--- config.mk ---
export PLATFORM = ihp-sg13g2
export DESIGN_NAME = hazard_ctrl
export DESIGN_NICKNAME = d
export VERILOG_FILES = /design/src/rtl/hazard_ctrl.sv
export SDC_FILE = /design/constraint.sdc
export NUM_CORES = 1
export LEC_CHECK = 0
export BUFFER_PORTS_ARGS = -buffer_cell sg13g2_buf_1
export CAP_MARGIN = 20
export CORE_MARGIN = 30
export CORE_UTILIZATION = 56
export CTS_BUF_LIST = sg13g2_buf_8
export DETAILED_ROUTE_END_ITERATION = 8
export GPL_TIMING_DRIVEN = 1
export PLACE_DENSITY_LB_ADDON = 0.05
export RECOVER_POWER = 100
export SLEW_MARGIN = 0
export SYNTH_ARGS = -nofsm -noshare
export SYNTH_HDL_FRONTEND = slang
export SYNTH_SLANG_ARGS = --single-unit
--- constraint.sdc ---
create_clock -name clk -period 1.9 [get_ports clk]
set_input_delay 0.38 -clock clk [delete_from_list [all_inputs] [get_ports clk]]
set_output_delay 0.38 -clock clk [all_outputs]
set_load 0.02 [all_outputs]
--- src/rtl/hazard_ctrl.sv ---
// Pipeline hazard controller: load-use, branch, I/D-miss and halt handling.
// Tracks miss state, a pending redirect target and a saturating stall counter.
module hazard_ctrl #(
  parameter int RA_W = 3,
  parameter int PC_W = 16
) (
  input  logic            clk,
  input  logic            rst,
  input  logic [RA_W-1:0] id_rs,
  input  logic [RA_W-1:0] id_rt,
  input  logic            id_rs_used,
  input  logic            id_rt_used,
  input  logic            ex_memread,
  input  logic [RA_W-1:0] ex_rd,
  input  logic            branch_taken,
  input  logic [PC_W-1:0] branch_pc,
  input  logic            imem_stall,
  input  logic            dmem_stall,
  input  logic            wb_halt,
  output logic            pc_stall,
  output logic            fd_stall,
  output logic            fd_flush,
  output logic            de_bubble,
  output logic            freeze,
  output logic            redir_valid,
  output logic [PC_W-1:0] redir_pc,
  output logic [1:0]      state,
  output logic [15:0]     stall_cnt
);

  typedef enum logic [1:0] {
    RUN   = 2'd0,
    IMISS = 2'd1,
    DMISS = 2'd2,
    HALT  = 2'd3
  } stateT;

  stateT           cur;
  stateT           nxt;
  logic            redirPend;
  logic            pendNxt;
  logic [PC_W-1:0] redirPc;
  logic [PC_W-1:0] pcNxt;
  logic [15:0]     stallCnt;
  logic            loadUse;
  logic            isHalt;
  logic            dmemHit;
  logic            imissWait;
  logic            redirGo;

  assign loadUse = ex_memread &
    ((id_rs_used & (id_rs == ex_rd)) |
     (id_rt_used & (id_rt == ex_rd)));

  // Mutually exclusive decode terms, highest priority first.
  assign isHalt    = (cur == HALT);
  assign dmemHit   = !isHalt && dmem_stall;
  assign imissWait = (cur == IMISS) && !dmem_stall &&
                     imem_stall;
  assign redirGo   = (cur == IMISS) && !dmem_stall &&
                     !imem_stall && !branch_taken &&
                     redirPend;

  always_comb begin
    pc_stall    = 1'b0;
    fd_stall    = 1'b0;
    fd_flush    = 1'b0;
    de_bubble   = 1'b0;
    freeze      = 1'b0;
    redir_valid = 1'b0;
    nxt         = cur;
    pendNxt     = redirPend;
    pcNxt       = redirPc;
    unique case (1'b1)
      isHalt: begin
        pc_stall  = 1'b1;
        fd_flush  = 1'b1;
        de_bubble = 1'b1;
      end
      dmemHit: begin
        freeze   = 1'b1;
        pc_stall = 1'b1;
        fd_stall = 1'b1;
        nxt      = DMISS;
      end
      imissWait: begin
        pc_stall  = 1'b1;
        fd_flush  = 1'b1;
        de_bubble = branch_taken | loadUse;
        if (branch_taken) begin
          pendNxt = 1'b1;
          pcNxt   = branch_pc;
        end
      end
      redirGo: begin
        fd_flush    = 1'b1;
        redir_valid = 1'b1;
        pendNxt     = 1'b0;
        nxt         = RUN;
      end
      default: begin
        // RUN, DMISS release and IMISS release all decode as RUN.
        pendNxt = 1'b0;
        nxt     = RUN;
        if (branch_taken) begin
          fd_flush  = 1'b1;
          de_bubble = 1'b1;
        end else if (loadUse) begin
          pc_stall  = 1'b1;
          fd_stall  = 1'b1;
          de_bubble = 1'b1;
        end else if (imem_stall) begin
          pc_stall = 1'b1;
          fd_flush = 1'b1;
          nxt      = IMISS;
        end
      end
    endcase
    if (wb_halt) nxt = HALT;
  end

  always_ff @(posedge clk or posedge rst) begin
    if (rst) begin
      cur       <= RUN;
      redirPend <= 1'b0;
      redirPc   <= '0;
      stallCnt  <= 16'h0000;
    end else begin
      cur       <= nxt;
      redirPend <= pendNxt;
      redirPc   <= pcNxt;
      if (pc_stall && !isHalt && stallCnt != 16'hFFFF)
        stallCnt <= stallCnt + 16'h0001;
    end
  end

  assign redir_pc  = redirPc;
  assign state     = cur;
  assign stall_cnt = stallCnt;

endmodule

==> metrics.txt, run 1 <==
Post-CTS Setup Bufs=0; category of the critical setup timing path=primary input to output port; cell area reported after detailed placement=between 3000 and 4000 µm²; number of endpoints failing setup at the final stage=0; dpl cells=roughly 270; Final Critical Period=around 1600 ps; Post-Synthesis Cell Area=3430 µm²; nature of the critical path startpoint=primary input; Tcrit/Tclk final=around 86%; starting utilization of the core area=58.4%; register bit count reported by yosys=35; cell row count=20; total count of max-transition violations in the final report=0; drt first-iter violations=66; number of CTS-inserted buffers=9; DIE HEIGHT=between 100 and 150 µm; most common cell after layout, fill and taps aside=sg13g2_buf_1; kind of path behind the tightest hold check=flip-flop to flip-flop; die outline width=138 µm; post-cts hold buffer count=0; Std-Cell Core Area=5880 µm²; number of warnings issued by yosys=1; number of standard cells in the layout, taps in and fillers out=around 280; number of instances in the synthesized netlist=187; largest voltage drop on the vdd net=around 2.2 mV; maximum number of pins on one net before global-route repair=9; vias=about 1,600; TritonCTS Sinks=35; pins over their fanout limit=0; Total GRT Usage=approximately 5.4%; actual slew at the worst max-slew pin=between 300 and 400 ps; run status=finished clean; I/O pin count=between 70 and 80; number of hold violations in the final report=0; Clock Pin Slew Worst Setup and Hold Paths=approximately 30 ps; Arrival @ worst endpoint=~1300 ps; CTS tree=done; fillers=about 290; commonest cells after routing, fill and taps aside=sg13g2_buf_1, sg13g2_dfrbpq_1, sg13g2_mux2_1; setup total negative slack=0 ps; H-tree lvl count=3; worst endpoint required time=1520 ps; CP endpoint kind=output port; GRT Residual Overflow=0; Most used DFF post-synth=sg13g2_dfrbpq_1; final design instance area without fill=between 4000 and 5000 µm²; tap cell count=0; die area=around 19,000 µm²; via count of the first global-routing pass=between 1,500 and 2,000; clock tree root buffer cell=sg13g2_buf_8; Detail Placement HPWL=slightly above 6 mm; number of maximum-capacitance constraint violations=0; average cell area after synthesis=~18 µm²; Total Power=around 1.9 mW; DRT antenna net count=0; detailed-router iteration count before antenna repair=4; Max Root-Sink Buffers=2; Mapped Nets=about 220; post-detailed-route via-to-cell ratio=5.77; total of buffers placed on input and output ports=between 70 and 80; first-pass GRT wire length=11.5 mm; setup repair after global routing missed its margin=no; Distinct cells, synth=31; clock insertion delay at the later pin of the skew report=between 150 and 200 ps; final routed wire length divided by cell count=26.7 µm; post-cts resize count=0; power density over cell area=between 400 and 500 nW/µm²; initial antenna violation count=0; share of cells above drive strength 1=between 3 and 4%; fraction of the yosys area taken by sequential cells=between 40 and 50%; highest net fanout along the worst path=3; core occupancy in the finished layout=slightly above 70%; Nets=roughly 310; final weighted congestion in routability-driven placement=0.564; DR DRC count=0; Post-Route Skew=2.51 ps; area growth from synthesis to layout=23.1%; Lkg Pwr=~120 nW; highest clock rate=614 MHz; final antenna diode count=0; Post-Route WL=7.56 mm; Slew headroom=between 80% and 90%
power breakdown:
part	internal (mW)	switching, mW	total [mW]
clock	0.355	0.199	0.553
sequential	1.07	0.0460	1.12
combinational	0.0748	0.110	0.185
total	1.50	0.355	1.85
per-layer routing:
metal | wire (µm) | global-route usage (%)
Metal5 | 0 | 0
Metal3 | 3700 | 9.62
Metal2 | 3810 | 12.1
Metal4 | 47 | 0
registers in the layout, summed over array words and instances (netlist names):
register	count
redirPend	1
state	2
stall_cnt	16
redir_pc	16
worst max-delay path, stage by stage:
cell	delay [ps]
sg13g2_buf_1	90
sg13g2_xnor2_1	120
sg13g2_and4_1	190
sg13g2_o21ai_1	100
sg13g2_or2_1	140
sg13g2_o21ai_1	80
sg13g2_buf_1	150
Yosys cell counts, drive strengths merged, types with 4 or more instances:
| cell type | n | area share [%] |
|---|---|---|
| nand4 | 5 | 1.6 |
| o21ai | 11 | 2.9 |
| nand2 | 13 | 2.8 |
| xor2 | 7 | 3.0 |
| inv | 9 | 1.4 |
| a21o | 4 | 1.5 |
| a221oi | 10 | 4.2 |
| nand3 | 8 | 2.1 |
| a21oi | 9 | 2.4 |
| a22oi | 6 | 1.9 |
| dfrbpq | 35 | 50 |
| nor2 | 7 | 1.6 |
| xnor2 | 7 | 3.0 |
| and4 | 5 | 2.1 |
| and2 | 12 | 3.2 |
| buf | 6 | 2.2 |
| mux2 | 18 | 9.5 |
worst paths after layout:
path / start / end / slack [ps] / cells past startpoint
max: ex_rd[2] / pc_stall / 270 / 7
min: stall_cnt[6]$_DFFE_PP0P_ / stall_cnt[6]$_DFFE_PP0P_ / 290 / 1
max reg2reg: state[0]$_DFFE_PP0P_ / stall_cnt[9]$_DFFE_PP0P_ / 440 / 6
min reg2reg: stall_cnt[6]$_DFFE_PP0P_ / stall_cnt[6]$_DFFE_PP0P_ / 290 / 1
max in group asynchronous: rst / stall_cnt[9]$_DFFE_PP0P_ / 910 / 4
min in group asynchronous: rst / state[0]$_DFFE_PP0P_ / 470 / 2
through the flow:
stage / worst slack [ps] / hold WS (ps)
floorplan: 456 / 301
global placement: 308 / 290
detailed placement: 265 / 294
CTS: 265 / 301
global route: 173 / 307
finish: 272 / 295
cell families (layout without fill, tap and decap cells):
family / after synthesis / in the layout / share of synthesized area (%)
AOI/OAI and AO/OA: 40 / 40 / 13.0
xor gates and xnor gates: 14 / 14 / 5.92
buffers and inverters: 15 / 111 / 3.65
DFF: 35 / 35 / 50.0
muxes: 18 / 18 / 9.52
and+or+nand+nor: 65 / 65 / 18.0
layout make-up:
class	count	area (µm²)	share of cell area, %
Multi-Input combinational cell	137	1580	37.5
Clock buffer	9	212	5.03
Inverter	9	49.0	1.16
Timing Repair Buffer	88	639	15.1
Clock inverter	5	27.2	0.644
Sequential cell	35	1710	40.6
Note: power is estimated with default switching activity, not from simulation.
==> run 2: changes to the inputs <==
--- a/config.mk
+++ b/config.mk
@@ -7,8 +7,10 @@
 export LEC_CHECK = 0
 export BUFFER_PORTS_ARGS = -buffer_cell sg13g2_buf_1
 export CAP_MARGIN = 20
+export CELL_PAD_IN_SITES_DETAIL_PLACEMENT = 1
+export CELL_PAD_IN_SITES_GLOBAL_PLACEMENT = 1
 export CORE_MARGIN = 30
-export CORE_UTILIZATION = 56
+export CORE_UTILIZATION = 44
 export CTS_BUF_LIST = sg13g2_buf_8
 export DETAILED_ROUTE_END_ITERATION = 8
 export GPL_TIMING_DRIVEN = 1
==> metrics.txt, run 2 (synthesis gave the netlist of run 1 again) <==
run status=finished clean; final weighted congestion in routability-driven placement=roughly 0.55; first-pass GRT wire length=~13 mm; layer with the highest usage=Metal2; fillers=522; GRT Residual Overflow=0; clock insertion delay at the later pin of the skew report=between 150 and 200 ps; vias=around 1,700; Post-CTS Setup Bufs=0; die area=approximately 22,000 µm²; Std-Cell Core Area=around 7600 µm²; total count of max-transition violations in the final report=0; area of all sequential standard cells=about 1700 µm²; TritonCTS Sinks=35; worst endpoint required time=1520 ps; cells on worst reg2reg path=6; end point of the critical path=fd_stall; critical path launch point=ex_rd[2]; total of buffers placed on input and output ports=73; commonest cells after routing, fill and taps aside=sg13g2_buf_1, sg13g2_dfrbpq_1, sg13g2_mux2_1; area occupied by multi-input gates=around 1600 µm²; cell row count=23; DRT antenna net count=0; pins over their fanout limit=0; Arrival @ worst endpoint=roughly 1300 ps; CP endpoint kind=output port; Tcrit/Tclk final=88.0%; kind of path behind the tightest hold check=flip-flop to flip-flop; drt first-iter violations=99; Detail Placement HPWL=about 6.9 mm; setup total negative slack=0 ps; worst flop-to-flop path endpoint=stall_cnt[9]$_DFFE_PP0P_; Slew headroom=approximately 83%; die outline width=around 150 µm; Metal4 track demand over resource in global routing=0.186%; I/O pin count=74; maximum number of pins on one net before global-route repair=9; number of maximum-capacitance constraint violations=0; starting utilization of the core area=around 45%; clock tree root buffer cell=sg13g2_buf_8; Final Critical Period=~1700 ps; nature of the critical path startpoint=primary input; number of endpoints failing setup at the final stage=0; number of hold violations in the final report=0; Post-Route WL=8.50 mm; DIE HEIGHT=approximately 150 µm; number of CTS-inserted buffers=9; category of the critical setup timing path=primary input to output port; most common cell after layout, fill and taps aside=sg13g2_buf_1; post-cts hold buffer count=0; Nets=about 310; share of cells above drive strength 1=under 10%; highest net fanout along the worst path=3; Clock Pin Slew Worst Setup and Hold Paths=around 30 ps; worst flop-to-flop path startpoint=state[0]$_DFFE_PP0P_; detailed-router iteration count before antenna repair=4; power density over cell area=443 nW/µm²; Metal2 demand-to-capacity share in global routing=approximately an eighth; actual slew at the worst max-slew pin=roughly 430 ps; Max Root-Sink Buffers=2; setup repair after global routing missed its margin=no; DR DRC count=0; post-detailed-route via-to-cell ratio=around 6; Total GRT Usage=5.24%; CTS tree=done; final antenna diode count=0; initial antenna violation count=0; via count of the first global-routing pass=roughly 1,800; H-tree lvl count=3; largest voltage drop on the vdd net=slightly below 4 mV; Lkg Pwr=206 nW; Total Power=~1.9 mW; tap cell count=0; post-cts resize count=0; Reg2Reg Setup Slack=400 ps; area growth from synthesis to layout=22.9%; Post-Route Skew=roughly 2.8 ps; highest clock rate=between 500 and 600 MHz; Metal3 Resource Use GR=about 8.4%; final routed wire length divided by cell count=roughly 30 µm
run 2: cell count changes in the layout (fill, tap and decap cells not counted), sizes merged:
| cell | change |
|---|---|
| buf | -1 |
run 2: worst min-delay path by stage:
stage	from	to	slack, ps	cells after the start
floorplan	redirPend$_DFFE_PP0P_	redirPend$_DFFE_PP0P_	300	2
global placement	stall_cnt[6]$_DFFE_PP0P_	stall_cnt[6]$_DFFE_PP0P_	290	1
detailed placement	stall_cnt[6]$_DFFE_PP0P_	stall_cnt[6]$_DFFE_PP0P_	290	1
CTS	stall_cnt[3]$_DFFE_PP0P_	stall_cnt[3]$_DFFE_PP0P_	300	1
global route	stall_cnt[4]$_DFFE_PP0P_	stall_cnt[4]$_DFFE_PP0P_	330	1
finish	stall_cnt[3]$_DFFE_PP0P_	stall_cnt[3]$_DFFE_PP0P_	300	1
run 2: per-stage QoR:
step / cell area (µm²) / hold slack, ps / utilization [%] / std cells / setup WS (ps)
2_1_floorplan: 3430 / 301 / - / 187 / 456
6_report: 4220 / 300 / 55.2 / 282 / 229
3_3_place_gp: 3990 / 294 / 52.2 / 268 / 269
4_1_cts: 4230 / 304 / 55.4 / 282 / 236
5_1_grt: 4220 / 328 / 55.2 / 282 / 122
3_5_place_dp: 3990 / 294 / 52.2 / 268 / 237
run 2: area by class of cell:
| type | instances | share of cell area (%) |
|---|---|---|
| Clock inverter | 5 | 0.645 |
| Timing Repair Buffer | 87 | 15.0 |
| Multi-Input combinational cell | 137 | 37.5 |
| Clock buffer | 9 | 5.03 |
| Inverter | 9 | 1.16 |
| Sequential cell | 35 | 40.7 |
run 2: layer usage:
layer	vias up	wire length, µm
Metal4	0	114
Metal2	782	4490
Metal5	-	0
Metal3	27	3890
Metal1	888	-
run 2: critical path: stages:
cell,delay [ps]
sg13g2_buf_1,90
sg13g2_xnor2_1,130
sg13g2_and4_1,190
sg13g2_o21ai_1,120
sg13g2_or2_1,140
sg13g2_o21ai_1,90
sg13g2_buf_1,140
run 2: power by group:
part	switching, mW	internal (mW)	total (mW)
clock	0.208	0.355	0.563
sequential	0.0469	1.07	1.12
combinational	0.114	0.0745	0.189
total	0.369	1.50	1.87
==> run 3: changes to the inputs <==
--- a/config.mk
+++ b/config.mk
@@ -9,8 +9,7 @@
 export CAP_MARGIN = 20
 export CELL_PAD_IN_SITES_DETAIL_PLACEMENT = 1
 export CELL_PAD_IN_SITES_GLOBAL_PLACEMENT = 1
-export CORE_MARGIN = 30
-export CORE_UTILIZATION = 44
+export CORE_UTILIZATION = 41
 export CTS_BUF_LIST = sg13g2_buf_8
 export DETAILED_ROUTE_END_ITERATION = 8
 export GPL_TIMING_DRIVEN = 1
==> constraint.sdc (replaced) <==
create_clock -name clk -period 1.8 [get_ports clk]
set_input_delay 0.36 -clock clk [delete_from_list [all_inputs] [get_ports clk]]
set_output_delay 0.36 -clock clk [all_outputs]
set_load 0.02 [all_outputs]
==> metrics.txt, run 3 (synthesis gave the netlist of run 1 again) <==
run status=finished clean; post-cts hold buffer count=0; total count of max-transition violations in the final report=0; number of endpoints failing setup at the final stage=0; Total Power=between 1.5 and 2 mW; highest net fanout along the worst path=3; Total GRT Usage=7.02%; actual slew at the worst max-slew pin=381 ps; initial antenna violation count=0; nature of the critical path startpoint=primary input; Post-Route WL=between 7 and 8 mm; detailed-router iteration count before antenna repair=4; highest clock rate=approximately 630 MHz; number of standard cells in the layout, taps in and fillers out=~290; clock tree root buffer cell=sg13g2_buf_8; power share of the clock group=~30%; starting utilization of the core area=43.3%; DIE HEIGHT=approximately 130 µm; die outline width=between 100 and 150 µm; first-pass GRT wire length=~12 mm; Tcrit/Tclk final=between 80% and 90%; post-detailed-route via-to-cell ratio=roughly 5.9; Slew headroom=around 85%; worst endpoint required time=between 1000 and 1500 ps; DRT antenna net count=0; commonest cells after routing, fill and taps aside=sg13g2_buf_1, sg13g2_dfrbpq_1, sg13g2_mux2_1; Nets=approximately 320; number of hold violations in the final report=0; TritonCTS Sinks=35; via count of the first global-routing pass=roughly 1,800; setup repair after global routing missed its margin=no; tap cell count=0; Max Root-Sink Buffers=2; CP endpoint kind=output port; Post-Route Skew=about 1.8 ps; cell row count=23; smallest setup slack after layout=between 200 and 250 ps; Final Critical Period=between 1500 and 2000 ps; Lkg Pwr=approximately 220 nW; CTS tree=done; internal cell power=between 1.5 and 2 mW; cell area reported after detailed placement=4010 µm²; DR DRC count=0; Switching Power=roughly 0.39 mW; share of cells above drive strength 1=under 10%; category of the critical setup timing path=primary input to output port; setup total negative slack=0 ps; pins over their fanout limit=0; Detail Placement HPWL=roughly 6.2 mm; combinational group share of total power=around 10%; drt first-iter violations=93; power density over cell area=between 400 and 500 nW/µm²; GRT Residual Overflow=0; die area=between 15,000 and 20,000 µm²; dpl cells=around 270; Post-CTS Setup Bufs=0; part of the power in registers=around three fifths; post-place setup slack=roughly 200 ps; Clock Pin Slew Worst Setup and Hold Paths=30 ps; final weighted congestion in routability-driven placement=roughly 0.48; most common cell after layout, fill and taps aside=sg13g2_buf_1; area growth from synthesis to layout=23.4%; number of CTS-inserted buffers=9; final routed wire length divided by cell count=27.0 µm; maximum number of pins on one net before global-route repair=9; largest voltage drop on the vdd net=approximately 3.6 mV; post-cts resize count=0; vias=between 1,500 and 2,000; kind of path behind the tightest hold check=flip-flop to flip-flop; total of buffers placed on input and output ports=73; clock insertion delay at the later pin of the skew report=about 170 ps; fillers=roughly 560; final design instance area without fill=4230 µm²; final antenna diode count=0; number of maximum-capacitance constraint violations=0; Net Sw Frac=approximately a fifth; I/O pin count=between 70 and 80; H-tree lvl count=3; Arrival @ worst endpoint=about 1200 ps; Std-Cell Core Area=between 7000 and 8000 µm²
[run 3: final cells by class]
| type | count | area [µm²] | area share [%] |
|---|---|---|---|
| clock buffers | 9 | 212 | 5.01 |
| clock inverters | 5 | 27.2 | 0.643 |
| inverters | 9 | 49.0 | 1.16 |
| multi-input cells | 137 | 1580 | 37.3 |
| flip-flops and latches | 35 | 1710 | 40.5 |
| repair buffers | 90 | 653 | 15.4 |
[run 3: power groups by stage]
stage	clock network, mW	logic (mW)	registers (mW)
2_1_floorplan	0	0.0788	1.22
3_3_place_gp	0	0.193	1.19
3_5_place_dp	0	0.197	1.19
4_1_cts	0.611	0.198	1.18
5_1_grt	0.650	0.214	1.19
6_report	0.599	0.193	1.18
[run 3: routing by layer]
| metal | track usage (%) | routed length (µm) | vias up |
|---|---|---|---|
| Metal2 | 18.7 | 4340 | 784 |
| Metal4 | 0.119 | 78 | 0 |
| Metal3 | 10.3 | 3270 | 8 |
| Metal5 | 0 | 0 | - |
| Metal1 | - | - | 896 |
[run 3: worst max-delay path: stages]
cell and delay (ps):
sg13g2_buf_1 80, sg13g2_xnor2_1 120, sg13g2_and4_1 200, sg13g2_o21ai_1 100, sg13g2_or2_1 140, sg13g2_o21ai_1 90, sg13g2_buf_1 140
[run 3: worst paths after layout]
path	from	to	slack, ps	cells after the start
hold / removal	stall_cnt[6]$_DFFE_PP0P_	stall_cnt[6]$_DFFE_PP0P_	300	1
setup / recovery	ex_rd[0]	fd_stall	210	7
setup reg to reg	stall_cnt[1]$_DFFE_PP0P_	stall_cnt[9]$_DFFE_PP0P_	340	5
min in group asynchronous	rst	redir_pc[0]$_DFFE_PP0P_	500	2
max in group asynchronous	rst	redir_pc[8]$_DFFE_PP0P_	890	4
hold reg to reg	stall_cnt[6]$_DFFE_PP0P_	stall_cnt[6]$_DFFE_PP0P_	300	1
[run 3: stage by stage]
stage | util (%) | hold WS [ps]
finish | 53.4 | 297
global route | 53.4 | 310
CTS | 53.6 | 301
detailed placement | 50.5 | 289
global placement | 50.5 | 287
floorplan | - | 301
